## config.mk

```make
export PLATFORM = ihp-sg13g2
export DESIGN_NAME = sprite_drawer
export DESIGN_NICKNAME = d
export VERILOG_FILES = /design/src/rtl/sprite_drawer_pkg.sv /design/src/rtl/sprite_drawer_rom.sv /design/src/rtl/sprite_drawer.sv
export SDC_FILE = /design/constraint.sdc
export NUM_CORES = 1
export LEC_CHECK = 0
export ABC_AREA = 0
export BUFFER_PORTS_ARGS = -buffer_cell sg13g2_buf_2
export CORE_AREA = 20 20 134 137
export CTS_BUF_LIST = sg13g2_buf_16
export CTS_CLUSTER_SIZE = 8
export DETAILED_ROUTE_END_ITERATION = 12
export DIE_AREA = 0 0 154 157
export GPL_TIMING_DRIVEN = 0
export HOLD_SLACK_MARGIN = 0.02
export PLACE_DENSITY = 0.9
export SLEW_MARGIN = 10
export SYNTH_ARGS = -nofsm -noshare
export SYNTH_HDL_FRONTEND = slang
export SYNTH_HIERARCHICAL = 1
export SYNTH_SLANG_ARGS = --single-unit
```

## constraint.sdc

```tcl
create_clock -name clock -period 2.5 [get_ports clock]
set_input_delay 0.125 -clock clock [delete_from_list [all_inputs] [get_ports clock]]
set_output_delay 0.125 -clock clock [all_outputs]
set_load 0.02 [all_outputs]
```

## src/rtl/sprite_drawer_pkg.sv

```systemverilog
// sprite_drawer_pkg: shared graphics constants, drawer encodings and built-in sprite art
package sprite_drawer_pkg;
    localparam int SCREEN_W = 320;
    localparam int SCREEN_H = 240;
    localparam int COLOUR_W = 9;
    typedef enum logic {MODE_CHAR = 1'b0, MODE_BG = 1'b1} mode_t;
    typedef enum logic [1:0] {S_IDLE = 2'd0, S_DRAW = 2'd1, S_FLUSH = 2'd2, S_DONE = 2'd3} state_t;
    // Character art: the left column is see-through, every other pixel is a colour ramp
    function automatic logic [COLOUR_W-1:0] sprite_pixel(input int unsigned addr, input int unsigned width,
                                                         input logic [COLOUR_W-1:0] transparent);
        logic [COLOUR_W-1:0] c;
        c = COLOUR_W'(32'h40 + addr);
        return (addr % width == 0) ? transparent : c;
    endfunction
endpackage

```

## src/rtl/sprite_drawer_rom.sv

```systemverilog
// sprite_rom: synchronous one-cycle character ROM holding SPRITE_W*SPRITE_H colours
module sprite_rom
    import sprite_drawer_pkg::*;
#(
    parameter int SPRITE_W = 8,
    parameter int SPRITE_H = 8,
    parameter logic [COLOUR_W-1:0] TRANSPARENT = 9'h1FF,
    parameter int AW = (SPRITE_W * SPRITE_H > 1) ? $clog2(SPRITE_W * SPRITE_H) : 1
)(
    input  logic                clock,
    input  logic [AW-1:0]       i_addr,
    output logic [COLOUR_W-1:0] o_data
);
    logic [COLOUR_W-1:0] r_data;
    // Registered read so the colour lines up with the external background ROM latency
    always_ff @(posedge clock) begin
        r_data <= sprite_pixel(32'(i_addr), SPRITE_W, TRANSPARENT);
    end
    assign o_data = r_data;
endmodule

```

## src/rtl/sprite_drawer.sv

```systemverilog
// sprite_drawer: scans a sprite-sized box and plots either character art or restored background
module sprite_drawer
    import sprite_drawer_pkg::*;
#(
    parameter int SPRITE_W = 8,
    parameter int SPRITE_H = 8,
    parameter logic [8:0] TRANSPARENT = 9'h1FF
)(
    input  logic        clock,
    input  logic        resetn,
    input  logic        drawChar,
    input  logic        drawBG,
    input  logic [8:0]  xCoordinate,
    input  logic [7:0]  yCoordinate,
    output logic        doneChar,
    output logic        doneBG,
    output logic [16:0] bg_addr,
    input  logic [8:0]  bg_data,
    output logic [8:0]  vga_x,
    output logic [7:0]  vga_y,
    output logic [8:0]  colour,
    output logic        plot
);
    localparam int CXW = (SPRITE_W > 1) ? $clog2(SPRITE_W) : 1;
    localparam int CYW = (SPRITE_H > 1) ? $clog2(SPRITE_H) : 1;
    localparam int AW  = (SPRITE_W * SPRITE_H > 1) ? $clog2(SPRITE_W * SPRITE_H) : 1;

    state_t          r_state, w_next;
    mode_t           r_mode;
    logic            r_req_char, r_req_bg;
    logic [8:0]      r_x;
    logic [7:0]      r_y;
    logic [CXW-1:0]  r_cx;
    logic [CYW-1:0]  r_cy;
    logic            r_pv, r_pon;
    logic [8:0]      r_px;
    logic [7:0]      r_py;
    logic            w_bg_rise, w_char_rise, w_start, w_last, w_on, w_cx_end;
    logic [9:0]      w_x;
    logic [8:0]      w_y;
    logic [AW-1:0]   w_rom_addr;
    logic [8:0]      w_rom_data;

    assign w_bg_rise   = drawBG & ~r_req_bg;
    assign w_char_rise = drawChar & ~r_req_char;
    assign w_start     = (r_state == S_IDLE) & (w_bg_rise | w_char_rise);
    assign w_cx_end    = r_cx == CXW'(SPRITE_W - 1);
    assign w_last      = w_cx_end & (r_cy == CYW'(SPRITE_H - 1));
    assign w_x         = {1'b0, r_x} + 10'(r_cx);
    assign w_y         = {1'b0, r_y} + 9'(r_cy);
    assign w_on        = (w_x < 10'(SCREEN_W)) & (w_y < 9'(SCREEN_H));
    assign w_rom_addr  = AW'(r_cy) * AW'(SPRITE_W) + AW'(r_cx);

    sprite_rom #(
        .SPRITE_W    (SPRITE_W),
        .SPRITE_H    (SPRITE_H),
        .TRANSPARENT (TRANSPARENT),
        .AW          (AW)
    ) u_rom (
        .clock  (clock),
        .i_addr (w_rom_addr),
        .o_data (w_rom_data)
    );

    // State register
    always_ff @(posedge clock) begin
        if (!resetn) r_state <= S_IDLE;
        else         r_state <= w_next;
    end

    // Request edge history, latched job, offset scan and the one-stage pixel pipeline
    always_ff @(posedge clock) begin
        if (!resetn) begin
            r_req_char <= 1'b0;
            r_req_bg   <= 1'b0;
            r_mode     <= MODE_CHAR;
            r_x        <= '0;
            r_y        <= '0;
            r_cx       <= '0;
            r_cy       <= '0;
            r_pv       <= 1'b0;
            r_pon      <= 1'b0;
            r_px       <= '0;
            r_py       <= '0;
        end else begin
            r_req_char <= drawChar;
            r_req_bg   <= drawBG;
            if (w_start) begin
                r_x    <= xCoordinate;
                r_y    <= yCoordinate;
                r_mode <= w_bg_rise ? MODE_BG : MODE_CHAR;
                r_cx   <= '0;
                r_cy   <= '0;
            end else if (r_state == S_DRAW) begin
                r_cx <= w_cx_end ? '0 : r_cx + CXW'(1);
                if (w_cx_end) r_cy <= r_cy + CYW'(1);
            end
            r_pv  <= r_state == S_DRAW;
            r_pon <= w_on;
            r_px  <= w_x[8:0];
            r_py  <= w_y[7:0];
        end
    end

    // Next state and outputs; the pixel stage pairs last cycle's offset with this cycle's ROM data
    always_comb begin
        w_next   = r_state;
        w_next   = (r_state == S_IDLE)  ? (w_start ? S_DRAW : S_IDLE) :
                   (r_state == S_DRAW)  ? (w_last ? S_FLUSH : S_DRAW) :
                   (r_state == S_FLUSH) ? S_DONE : S_IDLE;
        plot     = r_pv & r_pon & ((r_mode == MODE_BG) | (w_rom_data != TRANSPARENT));
        colour   = r_pv ? ((r_mode == MODE_BG) ? bg_data : w_rom_data) : '0;
        vga_x    = r_px;
        vga_y    = r_py;
        doneBG   = (r_state == S_DONE) & (r_mode == MODE_BG);
        doneChar = (r_state == S_DONE) & (r_mode == MODE_CHAR);
        bg_addr  = (r_state == S_DRAW) ?
                   (17'(w_y[7:0]) << 8) + (17'(w_y[7:0]) << 6) + 17'(w_x[8:0]) : '0;
    end
endmodule

```

After elaboration in Yosys (flattened, before gate mapping)
Index checks and enable logic that the tools add are counted.
- reductions and logical operators: 4
- $lt $le $gt $ge: 2
- eq/ne operators: 6
- $add $sub $neg: 8
- bitwise logic cells: 15
- mux-type cells: 10
- operators by type and width (operator ; count):
    zero test 32 bit ; 1
    2-to-1 mux 9 bit ; 2
    adder 16 x 14 -> 17 bit ; 1
    adder 17 x 9 -> 17 bit ; 1
    2-to-1 mux 17 bit ; 1
    adder 9 x 3 -> 10 bit ; 1
    less-than comparator 10 x 9 -> 1 bit, second input constant ; 1
    adder 8 x 3 -> 9 bit ; 1
    AND 1 bit ; 9
    less-than comparator 9 x 8 -> 1 bit, second input constant ; 1
    inequality test 9 bit, second input constant ; 1
    adder 7 x 6 -> 8 bit, first input constant ; 1
    2-to-1 mux 2 bit ; 4
    adder 3 x 1 -> 3 bit, second input constant ; 2
    adder 6 x 3 -> 6 bit ; 1
    equality test 3 bit, second input constant ; 2
    equality test 2 bit, second input constant ; 2
    NOT 1 bit ; 4
    2-to-1 mux 3 bit ; 1
    equality test 2 x 1 -> 1 bit, second input constant ; 1
    zero test 2 bit ; 1
    2-to-1 mux 1 bit ; 2
    bitwise OR 1 bit ; 2
    AND reduction 2 bit ; 1
    OR reduction 2 bit ; 1
- register bits after elaboration: 56
- logic and storage cells: 58
- output and inout bits: 46

Longest topological paths before layout
Gate-level depths: netlist of the first run.
- depth in word-level cells: 6
- mapped depth: 14
- depth with buffers taken out: 10

Cells and area by module
The synthesis of the first run kept the hierarchy.
- by module, submodules not included (module ; cells an instance ; instances ; area an instance (um2)):
    sprite_drawer ; 475 ; 1 ; 6840.1
    sprite_rom ; 19 ; 1 ; 450.0

Worst setup path after synthesis of the first run
Ideal clock, no wire load.
- path type: flip-flop to output port
- start: register r_cx[0]
- end: output bg_addr[11]
- path buffers: 3
- arrival: 1.858 ns
- data required time: 2.375 ns
- stages on the path, launching flop included: 14
- setup slack: 0.517 ns
- path through: dfrbpq_1 buf_8 and2_1 buf_4 a221oi_1 or4_2 a221oi_1 nand3b_1 a221oi_1 buf_4 and2_2 mux2_1 nand3_1 mux2_1
- longest elaborated chain between the ends: 3
- ends and longest elaborated chain (element ; line ; RTL):
    start, declared ; sprite_drawer.sv:33 ; logic [CXW-1:0] r_cx;
    start signal, assigned ; sprite_drawer.sv:95 ; r_cx <= w_cx_end ? '0 : r_cx + CXW'(1);
    adder 9 x 3 -> 10 bit ; sprite_drawer.sv:49 ; assign w_x = {1'b0, r_x} + 10'(r_cx);
    adder 17 x 9 -> 17 bit ; sprite_drawer.sv:118 ; (17'(w_y[7:0]) << 8) + (17'(w_y[7:0]) << 6) + 17'(w_x[8:0]) : '0;
    2-to-1 mux 17 bit ; sprite_drawer.sv:117 ; bg_addr = (r_state == S_DRAW) ?
    end, declared ; sprite_drawer.sv:17 ; output logic [16:0] bg_addr,
No other way between the ends.

Final worst setup path of the first run
- start: register r_cy[0]
- end: output bg_addr[14]
- longest elaborated chain between the ends: 4
- ends and longest elaborated chain (element ; line ; RTL):
    start, declared ; sprite_drawer.sv:34 ; logic [CYW-1:0] r_cy;
    start signal, assigned ; sprite_drawer.sv:96 ; if (w_cx_end) r_cy <= r_cy + CYW'(1);
    adder 8 x 3 -> 9 bit ; sprite_drawer.sv:50 ; assign w_y = {1'b0, r_y} + 9'(r_cy);
    adder 16 x 14 -> 17 bit ; sprite_drawer.sv:118 ;
    adder 17 x 9 -> 17 bit ; sprite_drawer.sv:118 ;
    2-to-1 mux 17 bit ; sprite_drawer.sv:117 ;
No other way between the ends.

==> results of run 1 <==
[cell usage after synthesis, types with 6 or more instances]
master	number	area, um2
nor2b_1	10	90.72
buf_2	6	54.43
inv_1	11	59.88
nand2_1	28	203.2
a221oi_1	12	174.2
xor2_1	13	188.7
buf_4	10	145.2
nor2_1	59	428.2
nor3_1	16	145.2
buf_8	6	141.5
or2_1	6	54.43
nand3_1	21	190.5
and2_1	43	390.1
buf_1	26	188.7
dfrbpq_1	54	2645
nand2b_1	8	72.58
xnor2_1	29	420.9
o21ai_1	35	317.5
a21oi_1	24	217.7
mux2_1	33	598.8
[kinds of logic after synthesis]
kind of cell / Yosys count / share of synthesized area
buffers and inverters: 59 / 0.08089
muxes: 35 / 0.08761
xor gates and xnor gates: 42 / 0.08363
and+or+nand+nor: 220 / 0.2676
other: 2 / 0.001991
AOI/OAI and AO/OA: 82 / 0.1155
DFF: 54 / 0.3629
[how the worst min path moves through the flow]
| stage | start | end | slack [ns] | depth (start not counted) |
|---|---|---|---|---|
| after global routing | drawChar | r_req_char$_SDFF_PN0_ | 0.10 | 2 |
| after global placement | drawBG | r_req_bg$_SDFF_PN0_ | 0.28 | 2 |
| after floorplan | drawBG | r_req_bg$_SDFF_PN0_ | 0.21 | 1 |
| after detailed placement | drawChar | r_req_char$_SDFF_PN0_ | 0.28 | 2 |
| after CTS | drawChar | r_req_char$_SDFF_PN0_ | 0.10 | 2 |
| final | drawChar | r_req_char$_SDFF_PN0_ | 0.11 | 2 |
[where the power goes]
group	internal (uW)	switching [uW]	total (uW)
Clock	526	255	781
Combinational	206	255	461
Sequential	1230	19.3	1250
Total	1960	529	2490
[per-stage QoR]
step | instances | total power, uW | util
floorplan | 547 | 1562 | -
global placement | 621 | 1661 | 0.6470
detailed placement | 650 | 1695 | 0.6633
CTS | 667 | 2483 | 0.6994
global route | 678 | 2565 | 0.7083
finish | 678 | 2488 | 0.7083
[worst reg2reg max path: stages, from the launching register on]
cell,delay (ns)
dfrbpq_1,0.17
buf_1,0.13
buf_1,0.12
buf_1,0.17
buf_1,0.13
buf_1,0.17
buf_1,0.16
buf_1,0.20
and2_1,0.18
nand2_1,0.09
xnor2_1,0.11
nor2_1,0.06
[registers in the layout, summed over array words and instances (netlist names)]
signal,flops
vga_y,8
r_pv,1
r_req_char,1
r_state,2
r_y,8
r_mode,1
vga_x,9
r_cy,3
u_rom/o_data,7
r_x,9
r_pon,1
r_cx,3
r_req_bg,1
[per-layer routing]
layer   global-route usage  up-vias  part of all wire
Metal5                   0        -                 0
Metal4            0.001752        0             0.062
Metal3              0.1373      220              0.43
Metal2              0.2442     1767              0.51
Metal1                   -     2033                 -
[repair_timing]
| action | in CTS | in global routing |
|---|---|---|
| pin swaps | 4 | 10 |
| resized for setup | 1 | 10 |
| endpoints found under the setup margin | 2 | 8 |
| setup buffers | 6 | 11 |
[final cells by class]
cell class / instances / area share
Clock buffer: 9 / 0.04468
Buffer: 48 / 0.05798
Tie cell: 55 / 0.04369
Multi-Input combinational cell: 379 / 0.4430
Sequential cell: 54 / 0.2897
Timing Repair Buffer: 120 / 0.1132
Inverter: 11 / 0.006553
Clock inverter: 2 / 0.001191
==> flow_summary_export.csv, run 1 <==
group,metric,value,unit
outcome,status,"complete, no violations",
grt,antenna_found_initial,0,
routing,wl,16.72,mm
yosys,yosysWarnings,4,
sta,whs,0.1148,ns
yosys,ys_seq_elements,54,
grt,grt_start_max_net_pins,9,
cells_and_area,layout_common_cells,"buf_2 (84), buf_1 (65), nor2_1 (59)",
critical_path,cp.arrival,2.29,ns
sta,fin_ws,0.08713,ns
die,dieArea,24180,um2
critical_path,crit_type,"flop to primary output",
routing,wirelength_metal2,8.508,mm
cells_and_area,drive_gt1_frac,0.1858,
critical_path,reg2regPathDepth,11,
cells_and_area,seq_area,2647,um2
die,io_pins,76,
critical_path,cp.required,2.38,ns
critical_path,cp.depth,16,
place,dp_hpwl,13.02,mm
grt,grt_pass1_vias,3765,
sta,tightestPinTransition,0.3483,ns
critical_path,cp-start-kind,"flop",
cells_and_area,final_cell_area,9137,um2
cells_and_area,antenna_cells,0,
min_path,hold_class,"primary input to flop",
sta,finalCriticalPeriod,2.413,ns
yosys,netlist_area,7290,um2
sta,fin_setup_tns,0,ns
pwr,p_leak,0.2991,uW
sta,fmax,414.4,MHz
yosys,synth_seq_area_share,0.3629,
critical_path,crit_buf_inv,6,
routing,routed-wl-metal4,1.040,mm
cells_and_area,layout.nets,708,
routing,drt-vias-per-instance,5.929,
critical_path,cp-endpoint,"bg_addr[14]",
critical_path,crit_start,"r_cy[0]$_SDFFE_PP0P_",
critical_path,crit_chain,"buf_8, buf_4, nand2_2, xnor2_1, buf_1, a221oi_1, mux2_2, buf_1, a21oi_1, o21ai_1, buf_4, a21oi_2, o21ai_1, nor2b_1, mux2_1, buf_2",
cts,clk_pin_slew,0.02,ns
die,start_util,0.5651,
flow_run,cap_violations,0,
yosys,avgSynthCellArea,14.76,um2
grt,gr-total-overflow,0,
die,core-area,12900,um2
die,die_width,154,um
critical_path,r2r_slack,0.69,ns
cells_and_area,area_delta_synth_final,25.34,%
cells_and_area,multiInputGateArea,4048,um2
pwr,pwr_density_cell,272.3,nW/um2
place,portBuffers,74,
die,die_h,157,um
cts,cts_tree,"built",
sta,setup_viol,0,
critical_path,r2r-end,"vga_y[7]$_SDFF_PN0_",
critical_path,crit_family,"buffers and inverters",
yosys,synth_flop_cell,"dfrbpq_1",
sta,fin_crit_sh,0.9651,
die,row_count,30,
cts,clock_latency,0.16,ns
critical_path,setup.worst_path.end_class,"primary output",
cts,h-tree-depth,3,
yosys,postSynthCellCount,494,
critical_path,cpPeakStageDelay,0.19,ns
sta,hold_viol,0,
sta,fanout_violations,0,
routing,dr_wl_metal3,7.175,mm
grt,grt_pass1_wl,25.27,mm
cts,cts.sinks,54,
sta,report.final.slew_viol_count,0,
critical_path,crit_path_max_fanout,8,
cells_and_area,layout_commonest_cell,"buf_2",
cts,cts_hold_buf,0,
cts,cts_buffer_depth,2,
pwr,vdd.ir_drop.worst,5.236,mV
cts,cts_root_buf,"buf_16",
routing,wl_per_cell,24.67,um
routing,post-route-drc-count,0,
routing,drt_iter0_drc,305,
place,placed_area,8557,um2
place,place.gp.congestion,0.5238,
critical_path,slowest_stage,"dfrbpq_2",
grt,grt_use_total,0.09214,
sta,maxSlewHeadroom,0.8611,
routing,ant_nets,0,
cells_and_area,nFillCells,605,
place,dp_slack,0.09665,ns
yosys,ys_types,39,
sta,skew,0.002999,ns
routing,vias,4020,
cts,cts_buffers,9,
routing,drtPass1Iterations,4,
die,nWellTaps,0,
critical_path,reg2reg_from,"r_y[5]$_SDFFE_PN0P_",
No activity file was read; power rests on OpenSTA's default activity.
==> run 2, diff against run 1 <==
CELL_PAD_IN_SITES_DETAIL_PLACEMENT = 0   (was default)
CELL_PAD_IN_SITES_GLOBAL_PLACEMENT = 2   (was default)
CORE_AREA = 20 20 162 165   (was 20 20 134 137)
DIE_AREA = 0 0 182 185   (was 0 0 154 157)
MAX_ROUTING_LAYER = Metal4   (was default)
clock period = 2.4 ns   (was 2.5 ns; I/O delays follow)
==> run 2 against run 1 <==
  * Combinational power increased by 5.2%
  * Clock power increased by 4.7%
  * Clock skew about the same
  * Design area increased by 1.8%
  * First-iteration DRC count decreased by 53%
  * Flip-flop and latch count unchanged
  * Die area increased by 39%
  * Setup slack improved by 0.042 ns
  * Critical path depth decreased by 1
  * Non-clock buffer count increased by 8
==> flow_summary_export.csv, run 2 (synthesis gave the netlist of run 1 again) <==
group,metric,value,unit
sta,fin_crit_sh,0.9462,
cts,clock_latency,0.17,ns
min_path,hold_depth,2,
routing,drt_iter0_drc,143,
cells_and_area,nFillCells,1223,
cells_and_area,drive_gt1_frac,0.2114,
critical_path,cpPeakStageDelay,0.21,ns
grt,grt_pass1_vias,3839,
critical_path,cp.arrival,2.15,ns
critical_path,crit_path_max_fanout,6,
die,core-area,19800,um2
grt,antenna_found_initial,0,
sta,hold_viol,0,
critical_path,crit_chain,"buf_8, or2_2, a221oi_1, buf_2, buf_4, nor3_2, xnor2_1, nor4_1, o21ai_1, buf_4, and2_2, mux2_1, nand3_1, mux2_1, buf_8",
cts,cts.sinks,54,
die,start_util,0.3681,
cts,cts_buffer_depth,2,
sta,fmax,440.4,MHz
die,die_h,185,um
sta,report.final.slew_viol_count,0,
routing,wl_per_cell,25.35,um
cts,cts_hold_buf,0,
cells_and_area,area_delta_synth_final,27.58,%
critical_path,cp.required,2.28,ns
routing,ant_nets,0,
routing,post-route-drc-count,0,
routing,wl,17.39,mm
die,dieArea,33670,um2
sta,setup_viol,0,
pwr,p_leak,0.7035,uW
min_path,hold_end,"r_req_bg$_SDFF_PN0_",
cells_and_area,layout.nets,716,
cts,cts_tree,"built",
critical_path,reg2regPathDepth,11,
place,place.gp.congestion,0.6179,
sta,whs,0.1090,ns
critical_path,cp-start-kind,"flop",
die,row_count,37,
sta,skew,0.003032,ns
grt,grt_start_max_net_pins,9,
die,nWellTaps,0,
outcome,status,"complete, no violations",
cts,cts_buffers,9,
sta,fanout_violations,0,
critical_path,crit_buf_inv,5,
routing,vias,3879,
min_path,min_from,"drawBG",
cts,clk_pin_slew,0.02,ns
critical_path,slowest_stage,"dfrbpq_1",
routing,drt-vias-per-instance,5.655,
sta,tightestPinTransition,0.3464,ns
cells_and_area,layout_common_cells,"buf_2 (88), buf_1 (66), nor2_1 (55), tiehi (55), dfrbpq_1 (51)",
flow_run,cap_violations,0,
critical_path,r2r-end,"vga_y[7]$_SDFF_PN0_",
place,placed_area,8557,um2
cts,cts_root_buf,"buf_16",
critical_path,crit_type,"flop to primary output",
cells_and_area,antenna_cells,0,
min_path,hold_class,"primary input to flop",
critical_path,r2r_slack,0.54,ns
cells_and_area,layout_commonest_cell,"buf_2",
grt,gr-total-overflow,0,
die,io_pins,76,
pwr,total_power,2602,uW
sta,fin_setup_tns,0,ns
grt,grt_pass1_wl,26.39,mm
critical_path,reg2reg_from,"r_y[5]$_SDFFE_PN0P_",
cells_and_area,final_cell_area,9301,um2
routing,drtPass1Iterations,4,
critical_path,setup.worst_path.end_class,"primary output",
place,dp_hpwl,13.81,mm
pwr,vdd.ir_drop.worst,6.139,mV
sta,maxSlewHeadroom,0.8618,
die,die_width,182,um
cells_and_area,fin_util,0.4696,
critical_path,crit_family,"simple AND/OR/NAND/NOR gates",
grt,grt_use_total,0.09715,
sta,finalCriticalPeriod,2.271,ns
pwr,pwr_density_cell,279.7,nW/um2
cts,h-tree-depth,3,
place,portBuffers,74,
run 2: worst max path at each step:
stage                     cells past startpoint                  from  slack (ns)          end
after global routing                         15  r_cx[1]$_SDFFE_PP0P_       -0.01  bg_addr[11]
after detailed placement                     16  r_cy[2]$_SDFFE_PP0P_       -0.02  bg_addr[14]
after global placement                       14  r_cx[0]$_SDFFE_PP0P_        0.09  bg_addr[14]
after CTS                                    16  r_cy[0]$_SDFFE_PP0P_       0.003  bg_addr[14]
after floorplan                              13  r_cx[0]$_SDFFE_PP0P_        0.42  bg_addr[11]
final                                        15  r_cx[1]$_SDFFE_PP0P_        0.13  bg_addr[11]
run 2: worst register-to-register path, stage delays in order (launching register included):
cell and delay (ns):
dfrbpq_1 0.16, buf_1 0.13, buf_1 0.13, buf_1 0.18, buf_1 0.13, buf_1 0.19, buf_1 0.18, buf_1 0.22
and2_1 0.19, nand2_1 0.08, xnor2_1 0.10, nor2_1 0.05
run 2: per-layer routing:
layer   global-route usage  vias to the layer above  routed length (um)
Metal5                   -                        -                   0
Metal4            0.005020                        0                 632
Metal3              0.1175                       91                8273
Metal2              0.1623                     1747                8482
Metal1                   -                     2041                   -
run 2: metrics by stage:
| step | cells | setup slack [ns] |
|---|---|---|
| 6_report | 686 | 0.1291 |
| 5_1_grt | 686 | -0.01220 |
| 4_1_cts | 673 | 0.003181 |
| 3_5_place_dp | 650 | -0.01688 |
| 3_3_place_gp | 621 | 0.09323 |
| 2_1_floorplan | 547 | 0.4215 |
run 2: repair_timing:
action                                  CTS  global route
gates resized for setup                   8            27
setup buffers                            12            17
pin swaps                                11            19
endpoints found under the hold margin     0             0
endpoints found under the setup margin    6             8
run 2: power by group:
part	internal, uW	switching, uW
Sequential	1280	20.3
Clock	548	270
Combinational	222	263
Total	2050	553
run 2: area by class of cell:
| type | instances | area [um2] | share of cell area |
|---|---|---|---|
| sequential | 54 | 2651 | 0.2850 |
| multi-input combinational | 379 | 4102 | 0.4411 |
| timing repair buffer | 132 | 1185 | 0.1274 |
| tie | 55 | 399.2 | 0.04292 |
| inverter | 11 | 59.88 | 0.006438 |
| buffer | 44 | 484.4 | 0.05209 |
| clock buffer | 9 | 408.2 | 0.04389 |
| clock inverter | 2 | 10.89 | 0.001171 |
==> run 3, diff against run 2 <==
CORE_AREA = 20 20 121 223   (was 20 20 162 165)
DIE_AREA = 0 0 141 243   (was 0 0 182 185)
==> run 3 against run 2 <==
  * Critical path depth unchanged
  * Combinational power up 4.1%
  * Design area up 0.84%
  * Global-route usage up 1.1 points
  * Clock-buffer cell count unchanged
  * Largest power group unchanged
  * Critical path type unchanged
  * Final cell count up 0.58%
  * Highest routed layer unchanged
  * Hold slack better by 0.0027 ns
  * Register-to-register slack better by 0.07 ns
==> flow_summary_export.csv, run 3 (synthesis gave the netlist of run 1 again) <==
group,metric,value,unit
cells_and_area,drive_gt1_frac,0.2174,
place,dp_hpwl,15.70,mm
cts,h-tree-depth,3,
cells_and_area,final_cell_area,9379,um2
pwr,power.switching,568.9,uW
sta,skew,0.004868,ns
sta,tightestPinTransition,0.3995,ns
pwr,vdd.ir_drop.worst,3.729,mV
grt,grt_pass1_wl,28.45,mm
flow_run,cap_violations,0,
critical_path,crit_type,"flop to primary output",
cts,cts_hold_buf,0,
pwr,swShare,0.2170,
pwr,pwr_density_cell,279.5,nW/um2
cells_and_area,stdcell_count,690,
sta,maxSlewHeadroom,0.8407,
pwr,p_leak,0.6941,uW
pwr,pwr-share-clk,0.312,
cts,clock_latency,0.17,ns
cells_and_area,layout.nets,720,
sta,rsz0062_at_grt,"yes",
die,row_count,52,
place,dp.cells,650,
grt,antenna_found_initial,0,
cts,cts_root_buf,"buf_16",
pwr,intPower,2052,uW
routing,wl_per_cell,27.80,um
cells_and_area,nFillCells,1268,
grt,grt_use_total,0.1084,
die,dieArea,34260,um2
routing,wl,19.18,mm
place,portBuffers,74,
outcome,status,"complete, no violations",
die,start_util,0.3679,
sta,report.final.slew_viol_count,0,
routing,post-route-drc-count,0,
min_path,hold_class,"primary input to flop",
cells_and_area,fin_util,0.4734,
cells_and_area,layout_common_cells,"buf_2 (88), buf_1 (68), nor2_1 (57)",
grt,grt_start_max_net_pins,9,
pwr,pwr-share-comb,0.192,
cts,cts_buffers,9,
cells_and_area,area_delta_synth_final,28.65,%
sta,hold_viol,0,
critical_path,cp.arrival,2.16,ns
grt,grt_pass1_vias,3926,
place,placed_area,8557,um2
sta,fmax,439.5,MHz
routing,drt-vias-per-instance,5.786,
critical_path,cp-start-kind,"flop",
routing,drtPass1Iterations,5,
cells_and_area,seq_area,2654,um2
cts,clk_pin_slew,0.03,ns
pwr,p_seq_frac,0.496,
cells_and_area,antenna_cells,0,
sta,fin_crit_sh,0.9480,
sta,fanout_violations,0,
critical_path,crit_path_max_fanout,8,
cts,cts.sinks,54,
critical_path,setup.worst_path.end_class,"primary output",
cells_and_area,layout_commonest_cell,"buf_2",
die,die_width,141,um
die,die_h,243,um
die,io_pins,76,
sta,setup_viol,0,
cells_and_area,multiInputGateArea,4115,um2
routing,ant_nets,0,
die,core-area,19810,um2
grt,gr-total-overflow,0,
routing,drt_iter0_drc,272,
cts,cts_buffer_depth,2,
routing,vias,3992,
cts,cts_tree,"built",
critical_path,cp.required,2.28,ns
die,nWellTaps,0,
sta,finalCriticalPeriod,2.275,ns
place,place.gp.congestion,0.6233,
run 3: worst max-delay path, cell delays in order (launching register included):
cell and delay [ns]:
dfrbpq_2 0.19, buf_8 0.08, buf_8 0.08, nand2_2 0.05, buf_1 0.09, mux2_1 0.16, a221oi_1 0.15, mux2_2 0.17
nand3b_1 0.10, a221oi_1 0.17, buf_4 0.14, and2_2 0.11, mux2_1 0.16, nand3_1 0.06, mux2_1 0.18, buf_8 0.09
run 3: worst paths after layout:
check	start	to	slack, ns	cells after the start
max	r_cy[0]$_SDFFE_PP0P_	bg_addr[11]	0.12	15
min	drawBG	r_req_bg$_SDFF_PN0_	0.11	2
max reg2reg	r_y[5]$_SDFFE_PN0P_	vga_y[7]$_SDFF_PN0_	0.61	11
min reg2reg	r_cx[1]$_SDFFE_PP0P_	u_rom/o_data[7]$_SDFF_PP1_	0.31	1
run 3: what timing repair did:
| action | 4_1_cts | 5_1_grt |
|---|---|---|
| setup buffers | 15 | 18 |
| setup endpoints to repair | 8 | 7 |
| resized for setup | 17 | 23 |
| pin swaps | 7 | 18 |
| hold endpoints to repair | 0 | 0 |
run 3: routing by layer:
layer | global-route usage | routed length [um] | part of all wire | vias up
Metal5 | - | 0 | 0 | -
Metal4 | 0.01269 | 1683 | 0.088 | 0
Metal3 | 0.08704 | 6225 | 0.32 | 163
Metal2 | 0.2321 | 11270 | 0.59 | 1777
Metal1 | - | - | - | 2052
run 3: power groups by stage:
stage	sequential [uW]	clock, uW	combinational [uW]
after global placement	1310	0	453
after CTS	1300	835	491
after global routing	1300	869	554
after floorplan	1310	0	318
after detailed placement	1310	0	479
final	1300	817	505
run 3: final cells by class:
type	count	area share
Clock buffer	9	0.04353
Multi-Input combinational cell	379	0.4388
Clock inverter	2	0.001161
Sequential cell	54	0.2830
Buffer	44	0.05514
Tie cell	55	0.04256
Inverter	11	0.006384
Timing Repair Buffer	136	0.1294
run 3: metrics by stage:
step / hold WS (ns) / TNS [ns] / power (uW) / setup slack, ns
final: 0.1117 / 0 / 2621 / 0.1248
after CTS: 0.09991 / 0 / 2623 / 0.003334
after global placement: 0.2781 / 0 / 1758 / 0.08822
after global routing: 0.1082 / -0.02354 / 2726 / -0.01383
after floorplan: 0.2065 / 0 / 1627 / 0.4215
after detailed placement: 0.2843 / -0.3181 / 1786 / -0.1766
